<file path="src/rtl/stack_pkg.sv">
// Shared definitions for the stack command controller and its ALU.
//   DBITS_DEF / DEPTH_DEF : defaults shared with reg_file
//   OP_*                  : 3-bit command opcodes
//   state_t               : controller FSM states
package stack_pkg;

  localparam int unsigned DBITS_DEF = 32;
  localparam int unsigned DEPTH_DEF = 16;

  localparam logic [2:0] OP_NOP   = 3'd0;
  localparam logic [2:0] OP_PUSH  = 3'd1;
  localparam logic [2:0] OP_POP   = 3'd2;
  localparam logic [2:0] OP_ADD   = 3'd3;
  localparam logic [2:0] OP_SUB   = 3'd4;
  localparam logic [2:0] OP_AND   = 3'd5;
  localparam logic [2:0] OP_OR    = 3'd6;
  localparam logic [2:0] OP_DROP2 = 3'd7;

  typedef enum logic [1:0] {
    ST_IDLE = 2'd0,
    ST_EXEC = 2'd1,
    ST_RESP = 2'd2
  } state_t;

endpackage

</file>
<file path="src/rtl/stack_alu.sv">
// Combinational binary-op unit for the stack controller.
//   op     : command opcode (only ADD/SUB/AND/OR produce a value)
//   a      : second stack entry
//   b      : top of stack
//   result : a op b, modulo 2^DBITS; 0 for non-arithmetic opcodes
module stack_alu
  import stack_pkg::*;
#(
  parameter int unsigned DBITS = DBITS_DEF
) (
  input  logic [2:0]       op,
  input  logic [DBITS-1:0] a,
  input  logic [DBITS-1:0] b,
  output logic [DBITS-1:0] result
);

  always_comb begin
    result = '0;
    case (op)
      OP_ADD:  result = a + b;
      OP_SUB:  result = a - b;
      OP_AND:  result = a & b;
      OP_OR:   result = a | b;
      default: result = '0;
    endcase
  end

endmodule

</file>
<file path="src/rtl/stack_cmd_ctrl.sv">
// Command-side initiator for the stack register file.
// Accepts one command at a time (valid/ready), checks it against the tracked
// occupancy, drives the reg_file pop/pop/push strobes for one EXEC cycle and
// returns a registered response (valid/ready).
//   clk, rst           : clock, asynchronous active-low reset
//   cmd_valid/ready    : command handshake; cmd_op, cmd_imm command payload
//   rsp_valid/ready    : response handshake; rsp_data result, rsp_err reject
//   en1, en2, we, din  : reg_file pop-top, pop-second, push, push data
//   dout1, dout2       : reg_file top / second entry (combinational)
//   depth              : current stack occupancy
module stack_cmd_ctrl
  import stack_pkg::*;
#(
  parameter  int unsigned DBITS = DBITS_DEF,
  parameter  int unsigned DEPTH = DEPTH_DEF,
  localparam int unsigned DW    = $clog2(DEPTH + 1)
) (
  input  logic             clk,
  input  logic             rst,
  input  logic             cmd_valid,
  output logic             cmd_ready,
  input  logic [2:0]       cmd_op,
  input  logic [DBITS-1:0] cmd_imm,
  output logic             rsp_valid,
  input  logic             rsp_ready,
  output logic [DBITS-1:0] rsp_data,
  output logic             rsp_err,
  output logic             en1,
  output logic             en2,
  output logic             we,
  output logic [DBITS-1:0] din,
  input  logic [DBITS-1:0] dout1,
  input  logic [DBITS-1:0] dout2,
  output logic [DW-1:0]    depth
);

  state_t           state_q, state_d;
  logic             cmd_ready_q;
  logic [2:0]       op_q;
  logic [DBITS-1:0] imm_q;
  logic [DW-1:0]    depth_q;
  logic [DBITS-1:0] rsp_data_q;
  logic             rsp_err_q;

  logic [1:0]       pops;
  logic             push;
  logic [DW:0]      depth_calc;
  logic             underflow;
  logic             overflow;
  logic             legal;
  logic             exec_ok;
  logic             accept;
  logic [DBITS-1:0] alu_res;
  logic [DBITS-1:0] push_val;
  logic [DBITS-1:0] rsp_result;

  stack_alu #(
    .DBITS(DBITS)
  ) u_alu (
    .op    (op_q),
    .a     (dout2),
    .b     (dout1),
    .result(alu_res)
  );

  // Stack effect of the latched opcode.
  always_comb begin
    pops = 2'd0;
    push = 1'b0;
    case (op_q)
      OP_PUSH:                     push = 1'b1;
      OP_POP:                      pops = 2'd1;
      OP_ADD, OP_SUB, OP_AND, OP_OR: begin
        pops = 2'd2;
        push = 1'b1;
      end
      OP_DROP2:                    pops = 2'd2;
      default: begin
        pops = 2'd0;
        push = 1'b0;
      end
    endcase
  end

  // One extra bit keeps the post-op occupancy from wrapping before the
  // overflow compare; the value is only meaningful when no underflow.
  always_comb begin
    underflow  = {1'b0, depth_q} < (DW + 1)'(pops);
    depth_calc = {1'b0, depth_q} - (DW + 1)'(pops) + (DW + 1)'(push);
    overflow   = !underflow && (depth_calc > (DW + 1)'(DEPTH));
    legal      = !underflow && !overflow;
  end

  assign exec_ok = (state_q == ST_EXEC) && legal;
  assign accept  = (state_q == ST_IDLE) && cmd_valid && cmd_ready_q;

  always_comb begin
    push_val = (op_q == OP_PUSH) ? imm_q : alu_res;
    en1      = exec_ok && (pops != 2'd0);
    en2      = exec_ok && (pops == 2'd2);
    we       = exec_ok && push;
    din      = we ? push_val : '0;
  end

  always_comb begin
    rsp_result = '0;
    case (op_q)
      OP_PUSH:                       rsp_result = imm_q;
      OP_POP, OP_DROP2:              rsp_result = dout1;
      OP_ADD, OP_SUB, OP_AND, OP_OR: rsp_result = alu_res;
      default:                       rsp_result = '0;
    endcase
  end

  always_comb begin
    state_d = state_q;
    case (state_q)
      ST_IDLE: if (accept)    state_d = ST_EXEC;
      ST_EXEC:                state_d = ST_RESP;
      ST_RESP: if (rsp_ready) state_d = ST_IDLE;
      default:                state_d = ST_IDLE;
    endcase
  end

  // cmd_ready is registered from the next state so it reads 0 while reset
  // is asserted and rises on the first edge after release.
  always_ff @(posedge clk or negedge rst) begin
    if (!rst) begin
      state_q     <= ST_IDLE;
      cmd_ready_q <= 1'b0;
      op_q        <= OP_NOP;
      imm_q       <= '0;
      depth_q     <= '0;
      rsp_data_q  <= '0;
      rsp_err_q   <= 1'b0;
    end else begin
      state_q     <= state_d;
      cmd_ready_q <= (state_d == ST_IDLE);
      if (accept) begin
        op_q  <= cmd_op;
        imm_q <= cmd_imm;
      end
      if (state_q == ST_EXEC) begin
        if (legal) begin
          depth_q    <= depth_calc[DW-1:0];
          rsp_data_q <= rsp_result;
          rsp_err_q  <= 1'b0;
        end else begin
          rsp_data_q <= '0;
          rsp_err_q  <= 1'b1;
        end
      end
    end
  end

  assign cmd_ready = cmd_ready_q;
  assign rsp_valid = (state_q == ST_RESP);
  assign rsp_data  = rsp_data_q;
  assign rsp_err   = rsp_err_q;
  assign depth     = depth_q;

endmodule

</file>
<file path="config.mk">
export PLATFORM = ihp-sg13g2
export DESIGN_NAME = stack_cmd_ctrl
export DESIGN_NICKNAME = d
export VERILOG_FILES = /design/src/rtl/stack_pkg.sv /design/src/rtl/stack_alu.sv /design/src/rtl/stack_cmd_ctrl.sv
export SDC_FILE = /design/constraint.sdc
export NUM_CORES = 1
export LEC_CHECK = 0
export BUFFER_PORTS_ARGS = -buffer_cell sg13g2_buf_4
export CAP_MARGIN = 20
export CORE_ASPECT_RATIO = 1.2
export CORE_UTILIZATION = 40
export DETAILED_ROUTE_END_ITERATION = 6
export SYNTH_ARGS = -nofsm -noshare
export SYNTH_HDL_FRONTEND = slang
export SYNTH_SLANG_ARGS = --single-unit
</file>
<file path="constraint.sdc">
create_clock -name clk -period 4.6 [get_ports clk]
set_clock_uncertainty 0.2 [all_clocks]
set_input_delay 0.23 -clock clk [delete_from_list [all_inputs] [get_ports clk]]
set_output_delay 0.23 -clock clk [all_outputs]
set_load 0.005 [all_outputs]
</file>
==> run_results.csv, run 1 <==
group,metric,value,unit
sta,setup_viol,0,
setup_path,cp-start-kind,"primary input",
sta,hold-worst-slack,0.02427,ns
sta,slew_violations,0,
synthesis,synthXorXnorAreaFrac,10.17,%
power_and_ir_drop,pwr-share-comb,49.2,%
synthesis,yosysSeqAreaShare,27.16,%
place,io_buffers,177,
cts,cts_tree,"done",
synthesis,yosysMostFrequentCell,"nor2_1",
global_route,grt_max_degree,17,
power_and_ir_drop,powerDensity,241.8,nW/um2
die,ioPinCount,178,
cts,numCtsBuffers,17,
cts,htree_levels,4,
die,taps,0,
synthesis,synth_comb_area_leader,"compound AO/OA/AOI/OAI gates",
power_and_ir_drop,p_int,0.002747,W
synthesis,synth_top_area_share,27.16,%
power_and_ir_drop,p_clk_share,17.9,%
power_and_ir_drop,p_seq_share,32.9,%
cts,cts_max_path_buffers,2,
layout,fillers,1997,
sta,report.final.hold_viol_count,0,
global_route,track_usage,10.61,%
sta,fin_crit_sh,95.10,%
synthesis,yosysTopAreaCell,"dfrbpq_1",
sta,drv_fanout,1,
sta,worstMarginPinSlew,0.4865,ns
synthesis,synth-main-ff-cell,"dfrbpq_1",
setup_path,critical_path_required,4.17,ns
power_and_ir_drop,p_sw_share,36.44,%
status,status,"complete, but fails checks",
setup_path,crit_fanout,8,
setup_path,critPathLaunch,"dout1[2]",
die,start_util,40.61,%
synthesis,synth_cell_type_count,33,
die,dieArea,48510,um2
global_route,grt_pass1_vias,8560,
synthesis,synth_warnings,1,
setup_path,arrival,3.94,ns
min_path,min_path_type,"in -> reg",
cts,cts.sinks,76,
run,maxCapViolCount,0,
status,failed_checks,"max-fanout violations",
power_and_ir_drop,peakVddDrop,0.006754,V
synthesis,synth_area,13710,um2
cts,root_buffer,"buf_8",
drt,via_per_inst,6.452,
cts,clk_pin_slew,0.03,ns
power_and_ir_drop,p_switching,0.001575,W
drt,vias,8607,
min_path,hp-start,"dout1[15]",
drt,wl,38810,um
drt,drtPass1Iterations,5,
global_route,grt_pass1_wl,59280,um
layout,drive_gt1_share,15.67,%
synthesis,syn_nets,1192,
sta,layout_min_cycle_time,4.374,ns
global_route,overflow,0,
die,die_y,237.8,um
die,die_w,204.0,um
power_and_ir_drop,p_leak,1114,nW
setup_path,r2r_start,"op_q[0]$_DFFE_PN0P_",
synthesis,syn_area_per_cell,12.59,um2
drt,drcViolationCount,0,
place,dp_hpwl,30970,um
sta,max_slew_margin,80.60,%
setup_path,path_class,"in -> out",
cts,insertion_delay,0.31,ns
drt,wl_per_cell,29.09,um
global_route,antenna_found_initial,0,
synthesis,yosys.area_share.simple,23.66,%
drt,drtIter0Drc,471,
layout,syn2layout_area_growth,30.42,%
synthesis,syn_inst,1089,
layout,fin_nets,1435,
synthesis,synth_mux_area_share,5.295,%
synthesis,ys_ff_latch,76,
sta,max_freq,0.2286,GHz
power_and_ir_drop,power,0.004323,W
drt,antenna_left,0,
setup_path,endpoint_kind,"output port",
synthesis,synth-compound-area-share,25.45,%
layout,n_antenna_cell,0,
die,coreArea,33750,um2
sta,finalSetupTns,0,ns
die,core.rowCount,53,
place,place.gp.congestion,0.5166,
sta,rsz0062_at_grt,"no",
synthesis,yosys-top-cells-area,"dfrbpq_1 27%, xnor2_1 8.2%, o21ai_1 7.2%",
synthesis,synthTopCellsByCount,"112 x nor2_1, 109 x o21ai_1, 104 x a21oi_1, 103 x buf_1, 93 x nand2_1",
[power groups by stage]
stage | logic (W) | clock network, W | registers (W)
2_1_floorplan | 0.00138 | 0 | 0.00137
3_3_place_gp | 0.00206 | 0 | 0.00143
5_1_grt | 0.00235 | 0.000815 | 0.00145
3_5_place_dp | 0.00207 | 0 | 0.00143
4_1_cts | 0.00211 | 0.000785 | 0.00143
6_report | 0.00213 | 0.000774 | 0.00142
[metrics by stage]
stage,std cells,worst slack (ns),util [%],cell area [um2]
floorplan,1089,1.214,-,13710
global placement,1251,0.5446,47.73,16110
detailed placement,1251,0.4404,47.73,16110
CTS,1327,0.03467,52.68,17780
global route,1334,0.002351,52.96,17880
finish,1334,0.2255,52.96,17880
[cells in the final DEF, fill, tap and decap left out, types with 4 or more instances in the layout]
| cell type | instances |
|---|---|
| mux2_1 | 40 |
| nand2b_1 | 14 |
| xor2_1 | 19 |
| nand2_1 | 92 |
| a22oi_1 | 32 |
| dfrbpq_1 | 76 |
| inv_1 | 50 |
| xnor2_1 | 77 |
| nor4_1 | 10 |
| and2_1 | 20 |
| nand3_1 | 44 |
| buf_1 | 102 |
| nand4_1 | 10 |
| buf_4 | 178 |
| buf_16 | 16 |
| nor3_1 | 33 |
| dlygate4sd3_1 | 56 |
| a221oi_1 | 42 |
| a21oi_1 | 104 |
| or2_1 | 13 |
| nor2b_1 | 15 |
| and3_1 | 4 |
| nor2_1 | 110 |
| o21ai_1 | 109 |
| a21o_1 | 46 |
[worst paths after layout]
path | slack (ns) | endpoint | cells past startpoint
max in group asynchronous | 2.88 | imm_q[12]$_DFFE_PN0P_ | 6
hold reg to reg | 0.09 | rsp_data[30]$_DFFE_PN0P_ | 2
hold / removal | 0.02 | rsp_data[15]$_DFFE_PN0P_ | 4
setup / recovery | 0.23 | din[31] | 24
setup reg to reg | 0.89 | rsp_data[30]$_DFFE_PN0P_ | 21
min in group asynchronous | 0.29 | rsp_data[0]$_DFFE_PN0P_ | 2
[logic make-up (layout without fill, tap and decap cells)]
| kind of cell | after synthesis | after routing |
|---|---|---|
| compound gates | 334 | 334 |
| xor+xnor | 96 | 96 |
| buf+inv | 160 | 405 |
| flops | 76 | 76 |
| mux | 40 | 40 |
| simple gates | 383 | 383 |
[critical path, cell delays in order]
cell and delay (ns):
dlygate4sd3_1 0.37, buf_4 0.09, buf_1 0.14, nor3_2 0.14, buf_8 0.11, nand3_1 0.17, nand2_2 0.09, xnor2_1 0.14
xor2_1 0.23, o21ai_1 0.15, a221oi_1 0.31, o21ai_1 0.15, a22oi_1 0.20, o21ai_1 0.11, a221oi_1 0.15, buf_2 0.13
a22oi_1 0.08, nor3_1 0.22, a221oi_1 0.10, nor3_2 0.18, a21o_1 0.11, nand4_1 0.14, and2_1 0.13, buf_4 0.08
[what timing repair did]
item | 4_1_cts | 5_1_grt
setup buffers | 0 | 6
endpoints found under the hold margin | 58 | 1
setup endpoints to repair | 0 | 5
gates resized for setup | 0 | 3
hold buffers | 55 | 1
[area by class of cell]
cell class              instances  area [um2]  share of cell area, %
inverters                      46       250.4                  1.401
multi-input cells             853        8862                  49.57
flip-flops and latches         76        3723                  20.83
clock buffers                  17       749.3                  4.192
clock inverters                 4       21.77                 0.1218
repair buffers                338        4271                  23.89
[registers in the layout, indices dropped and copies added (netlist names)]
name / cells
state_q: 2
rsp_data: 32
imm_q: 32
op_q: 3
cmd_ready: 1
depth: 5
rsp_err: 1
[metal layers]
layer	up-vias	global-route usage, %	wire [um]
Metal5	-	0	10
Metal4	4	0.3891	2034
Metal3	303	16.80	17360
Metal2	3973	26.25	19400
Metal1	4327	-	-
Note: power is estimated with default switching activity, not from simulation.
==> run 2, diff against run 1 <==
--- a/config.mk
+++ b/config.mk
@@ -5,11 +5,13 @@
 export SDC_FILE = /design/constraint.sdc
 export NUM_CORES = 1
 export LEC_CHECK = 0
+export ABC_AREA = 0
 export BUFFER_PORTS_ARGS = -buffer_cell sg13g2_buf_4
 export CAP_MARGIN = 20
 export CORE_ASPECT_RATIO = 1.2
-export CORE_UTILIZATION = 40
+export CORE_UTILIZATION = 47
 export DETAILED_ROUTE_END_ITERATION = 6
+export PLACE_DENSITY = 0.7
 export SYNTH_ARGS = -nofsm -noshare
 export SYNTH_HDL_FRONTEND = slang
 export SYNTH_SLANG_ARGS = --single-unit
==> run 2 against run 1 <==
The flow finishes with violations (negative hold slack, max-fanout violations). Maximum frequency up 0.86%. Critical path depth down 2. Design area down 0.32%. Setup slack better by 0.037 ns. Die area down 13%. Critical endpoint unchanged. Highest routed layer unchanged.
==> run_results.csv, run 2 (synthesized netlist as in run 1, its figures left out) <==
group,metric,value,unit
drt,dr_wl_metal3,15680,um
setup_path,arrival,3.91,ns
power_and_ir_drop,p_leak,816.5,nW
place,io_buffers,177,
sta,setup_viol,0,
layout,mostFrequentLayoutCell,"buf_4",
setup_path,cp-start-kind,"primary input",
drt,drtIter0Drc,670,
power_and_ir_drop,peakVddDrop,0.01532,V
place,placedCellCount,1253,
cts,clk_pin_slew,0.03,ns
sta,drv_fanout,1,
die,dieArea,42400,um2
global_route,grt_pass1_vias,8295,
cts,insertion_delay,0.31,ns
cts,numCtsBuffers,17,
die,start_util,47.59,%
setup_path,r2r_start,"op_q[0]$_DFFE_PN0P_",
sta,finalSetupTns,0,ns
run,maxCapViolCount,0,
die,core.rowCount,49,
drt,drcViolationCount,0,
setup_path,endpoint_kind,"output port",
status,status,"complete, but fails checks",
layout,syn2layout_area_growth,29.99,%
setup_path,path_class,"in -> out",
sta,fin_crit_sh,94.29,%
global_route,overflow,0,
cts,root_buffer,"buf_8",
sta,worstMarginPinSlew,0.4156,ns
sta,max_freq,0.2306,GHz
sta,report.final.hold_viol_count,1,
die,coreArea,28810,um2
layout,multi_input_area,8862,um2
cts,cts_max_path_buffers,2,
sta,slew_violations,0,
cts,htree_levels,4,
layout,fillers,1560,
setup_path,reg2reg_depth,21,
die,taps,0,
sta,post-route-worst-setup-slack,0.2629,ns
drt,wl,37510,um
setup_path,worst_r2r_endpoint,"rsp_data[31]$_DFFE_PN0P_",
power_and_ir_drop,powerDensity,241.0,nW/um2
setup_path,crit_fanout,6,
layout,final_cells,1333,
setup_path,critical_path_required,4.17,ns
layout,drive_gt1_share,15.53,%
place,pre_cts_ws,0.4710,ns
die,die_w,190.9,um
layout,regArea,3723,um2
status,failed_checks,"negative hold slack, max-fanout violations",
drt,antenna_left,0,
layout,final_cell_mix,"177 x buf_4, 110 x nor2_1, 109 x o21ai_1",
drt,drt-metal2-wl,19680,um
global_route,grt_pass1_wl,57100,um
sta,layout_min_cycle_time,4.337,ns
cts,cts_tree,"done",
global_route,antenna_found_initial,0,
global_route,track_usage,11.69,%
drt,dr_wl_metal4,2088,um
place,dp_hpwl,30210,um
min_path,hold_depth,4,
sta,max_slew_margin,83.42,%
drt,vias,8645,
min_path,min_path_type,"in -> reg",
place,place.gp.congestion,0.5360,
min_path,hold_path_end,"rsp_data[15]$_DFFE_PN0P_",
cts,cts.sinks,76,
setup_path,reg2reg_slack,0.79,ns
sta,hold-worst-slack,-0.0005645,ns
layout,n_antenna_cell,0,
layout,fin_nets,1434,
die,die_y,222.1,um
die,ioPinCount,178,
drt,drtPass1Iterations,5,
min_path,hp-start,"dout1[15]",
global_route,grt_max_degree,17,
drt,via_per_inst,6.485,
drt,wl_per_cell,28.14,um
power_and_ir_drop,power,0.004295,W
-- run 2: layout make-up --
type | count | area share [%]
inverters | 46 | 1.405
repair buffers | 337 | 23.64
clock buffers | 17 | 4.205
multi-input cells | 853 | 49.73
flip-flops and latches | 76 | 20.89
clock inverters | 4 | 0.1222
-- run 2: timing repair --
action	4_1_cts	5_1_grt
resized for setup	0	3
hold buffers	49	4
setup buffers	0	6
setup endpoints to repair	0	4
endpoints found under the hold margin	54	4
-- run 2: worst max-delay path: stages --
cell and delay [ns]:
dlygate4sd3_1 0.36, buf_4 0.09, nor4_2 0.27, nand3_1 0.26, nand2_2 0.09, xnor2_1 0.15, xor2_1 0.23, o21ai_1 0.14
a221oi_1 0.29, o21ai_1 0.15, a22oi_1 0.23, o21ai_1 0.11, a221oi_1 0.16, buf_2 0.13, nand3_1 0.10, a21oi_2 0.16
a221oi_1 0.13, nor3_2 0.17, a21o_1 0.11, nand4_1 0.16, and2_1 0.12, buf_4 0.07
-- run 2: through the flow --
| step | utilization, % | area (um2) | hold WS [ns] |
|---|---|---|---|
| 5_1_grt | 61.86 | 17820 | -0.06725 |
| 2_1_floorplan | - | 13710 | 0.07017 |
| 3_5_place_dp | 55.98 | 16130 | 0.08223 |
| 3_3_place_gp | 55.98 | 16130 | 0.07974 |
| 6_report | 61.86 | 17820 | -0.0005645 |
| 4_1_cts | 61.44 | 17700 | 0.002654 |
-- run 2: worst max path at each step --
stage	from	end	slack, ns	depth (start not counted)
after floorplan	dout1[3]	din[31]	1.21	21
after global placement	op_q[0]$_DFFE_PN0P_	din[31]	0.54	21
after detailed placement	op_q[0]$_DFFE_PN0P_	din[31]	0.47	21
after CTS	op_q[0]$_DFFE_PN0P_	din[31]	0.11	21
after global routing	op_q[0]$_DFFE_PN0P_	din[31]	-0.02	22
final	dout1[3]	din[31]	0.26	22
-- run 2: where the power goes --
group / total (W) / internal, W / switching [W]
Combinational: 0.00212 / 0.000929 / 0.00119
Clock: 0.000759 / 0.000523 / 0.000235
Sequential: 0.00142 / 0.00130 / 0.000119
Total: 0.00430 / 0.00275 / 0.00154
-- run 2: layer usage --
layer | GRT usage (%) | part of all wire [%] | up-vias
Metal1 | - | - | 4328
Metal3 | 17.24 | 42 | 331
Metal2 | 30.86 | 52 | 3978
Metal5 | 0 | 0.19 | -
Metal4 | 0.1908 | 5.6 | 8
==> run 3, diff against run 2 <==
--- a/config.mk
+++ b/config.mk
@@ -6,7 +6,7 @@
 export NUM_CORES = 1
 export LEC_CHECK = 0
 export ABC_AREA = 0
-export BUFFER_PORTS_ARGS = -buffer_cell sg13g2_buf_4
+export BUFFER_PORTS_ARGS = -buffer_cell sg13g2_buf_2
 export CAP_MARGIN = 20
 export CORE_ASPECT_RATIO = 1.2
 export CORE_UTILIZATION = 47
==> constraint.sdc (replaced) <==
create_clock -name clk -period 5.64 [get_ports clk]
set_clock_uncertainty 0.2 [all_clocks]
set_input_delay 0.282 -clock clk [delete_from_list [all_inputs] [get_ports clk]]
set_output_delay 0.282 -clock clk [all_outputs]
set_load 0.005 [all_outputs]
==> run 3 against run 2 <==
Total power down 21%. Largest power group unchanged. The flow finishes with violations (max-fanout violations). Routed wire length up 0.33%. Cell count down 1.7%. Die area unchanged. Global-route usage up 0.056 points. Clock power down 18%. Design area down 7.1%. Count of clock-buffer cells in the layout unchanged. Worst hold slack better by 0.057 ns. Combinational power down 23%. Non-clock buffer count down 23. Critical path type unchanged. Critical path depth down 1.
==> run_results.csv, run 3 (synthesized netlist as in run 1, its figures left out) <==
group,metric,value,unit
status,status,"complete, but fails checks",
status,failed_checks,"max-fanout violations",
cts,cts_tree,"done",
power_and_ir_drop,p_int,0.002154,W
die,dieArea,42400,um2
global_route,antenna_found_initial,0,
die,die_y,222.1,um
setup_path,critical_path_buf_inv_count,3,
power_and_ir_drop,p_clk_share,18.3,%
power_and_ir_drop,powerDensity,206.2,nW/um2
drt,drcViolationCount,0,
sta,hold-worst-slack,0.05599,ns
layout,n_antenna_cell,0,
sta,fin_crit_sh,82.95,%
die,die_w,190.9,um
sta,slew_violations,0,
sta,rsz0062_at_grt,"no",
setup_path,critical_path.top_delay_family,"compound AO/OA/AOI/OAI gates",
place,place.gp.congestion,0.5348,
drt,drtPass1Iterations,4,
run,maxCapViolCount,0,
setup_path,cp_cell_sequence,"dlygate4sd3_1 -> buf_2 -> nor4_2 -> nand3_1 -> nand2_2 -> xnor2_1 -> xor2_1 -> o21ai_1 -> a221oi_1 -> o21ai_1 -> a22oi_1 -> o21ai_1 -> a221oi_1 -> nand3_1 -> a21oi_2 -> a221oi_1 -> nor3_2 -> a21o_1 -> nand4_1 -> and2_1 -> buf_2",
power_and_ir_drop,peakVddDrop,0.004814,V
sta,max_slew_margin,76.67,%
power_and_ir_drop,p_seq_share,33.9,%
sta,worstMarginPinSlew,0.5850,ns
cts,root_buffer,"buf_8",
place,io_buffers,177,
place,dp_hpwl,30560,um
sta,drv_fanout,1,
die,taps,0,
die,coreArea,28810,um2
power_and_ir_drop,p_sw_share,36.84,%
setup_path,critPathLaunch,"dout1[6]",
die,core.rowCount,49,
setup_path,critical_path_required,5.16,ns
power_and_ir_drop,p_leak,855.5,nW
drt,via_per_inst,6.476,
die,ioPinCount,178,
layout,fin_util,57.45,%
layout,final_cell_mix,"177 x buf_2, 112 x nor2_1, 109 x o21ai_1",
layout,drive_gt1_share,15.50,%
sta,max_freq,0.2138,GHz
setup_path,worst_r2r_endpoint,"rsp_data[31]$_DFFE_PN0P_",
cts,insertion_delay,0.31,ns
global_route,overflow,0,
drt,antenna_left,0,
cts,htree_levels,4,
power_and_ir_drop,pwr-share-comb,47.9,%
drt,vias,8483,
place,pre_cts_ws,1.373,ns
setup_path,r2r_start,"op_q[0]$_DFFE_PN0P_",
power_and_ir_drop,p_switching,0.001257,W
setup_path,crit_path_max_incr_delay,0.42,ns
sta,report.final.hold_viol_count,0,
cts,postCtsSetupBuffers,0,
setup_path,crit_cells,21,
setup_path,arrival,4.20,ns
sta,setup_viol,0,
setup_path,endpoint_kind,"output port",
setup_path,reg2reg_slack,1.53,ns
drt,drtIter0Drc,597,
layout,syn2layout_area_growth,20.73,%
cts,numCtsBuffers,17,
setup_path,slowest_stage,"a221oi_1",
setup_path,cp-start-kind,"primary input",
cts,cts.sinks,76,
setup_path,cp-endpoint,"din[31]",
layout,fin_nets,1411,
setup_path,crit_fanout,6,
global_route,grt_pass1_wl,57190,um
sta,layout_min_cycle_time,4.678,ns
setup_path,path_class,"in -> out",
global_route,grt_pass1_vias,8253,
global_route,track_usage,11.74,%
cts,clk_pin_slew,0.03,ns
layout,mostFrequentLayoutCell,"buf_2",
sta,post-route-worst-setup-slack,0.9617,ns
min_path,min_path_type,"in -> reg",
drt,wl,37630,um
global_route,grt_max_degree,17,
die,start_util,47.59,%
sta,finalSetupTns,0,ns
setup_path,reg2reg_depth,19,
cts,cts_max_path_buffers,2,
drt,wl_per_cell,28.73,um
-- run 3: cell types whose count changed in the layout (fill, tap and decap cells not counted), sizes merged --
cell and change:
buf -9, dlygate4sd3 -14
-- run 3: stage by stage --
step | instance area, um2 | cells | power, W
5_1_grt | 16550 | 1310 | 0.003641
3_3_place_gp | 15140 | 1250 | 0.002745
2_1_floorplan | 13710 | 1089 | 0.002244
4_1_cts | 16520 | 1308 | 0.003415
3_5_place_dp | 15140 | 1250 | 0.002766
6_report | 16550 | 1310 | 0.003412
-- run 3: timing repair --
item / in CTS / in global routing
gates resized for setup: 0 / 0
hold buffers: 37 / 2
endpoints found under the setup margin: 0 / 0
endpoints found under the hold margin: 38 / 2
-- run 3: final cells by class --
type / count / area, um2
Clock buffer: 17 / 749.3
Clock inverter: 4 / 21.77
Fill cell: 1674 / 12260
Inverter: 46 / 250.4
Multi-Input combinational cell: 853 / 8851
Sequential cell: 76 / 3723
Timing Repair Buffer: 314 / 2954
-- run 3: worst register-to-register path, stage by stage, from the launching register on --
cell      delay (ns)
dfrbpq_1        0.21
buf_1           0.16
or2_1           0.20
nor2_1          0.28
buf_1           0.26
or2_1           0.14
and3_1          0.12
a221oi_1        0.17
a221oi_1        0.44
o21ai_1         0.18
a22oi_1         0.23
o21ai_1         0.12
a221oi_1        0.25
nand3_1         0.16
a21oi_2         0.17
a221oi_1        0.14
nor3_2          0.16
a21o_1          0.11
nand4_1         0.18
a21o_1          0.16
-- run 3: power by group through the flow --
stage	Clock, W	Combinational [W]	Sequential, W
after floorplan	0	0.00112	0.00112
after global placement	0	0.00159	0.00116
after detailed placement	0	0.00160	0.00116
after CTS	0.000631	0.00163	0.00116
after global routing	0.000661	0.00181	0.00117
final	0.000623	0.00163	0.00116
-- run 3: routing by layer --
metal | track usage (%) | vias to the layer above | routed length, um
Metal5 | 0 | - | 58
Metal1 | - | 4280 | -
Metal2 | 30.69 | 3899 | 19960
Metal3 | 17.21 | 298 | 15520
Metal4 | 0.6467 | 6 | 2093
-- run 3: worst min path at each step --
stage	startpoint	endpoint	slack, ns	depth (start not counted)
floorplan	rsp_data[17]$_DFFE_PN0P_	rsp_data[17]$_DFFE_PN0P_	0.07	2
global placement	rsp_data[17]$_DFFE_PN0P_	rsp_data[17]$_DFFE_PN0P_	0.08	2
detailed placement	rsp_data[6]$_DFFE_PN0P_	rsp_data[6]$_DFFE_PN0P_	0.08	2
CTS	dout1[6]	rsp_data[6]$_DFFE_PN0P_	0.03	3
global route	dout1[8]	rsp_data[8]$_DFFE_PN0P_	0.01	4
finish	dout1[31]	rsp_data[31]$_DFFE_PN0P_	0.06	4
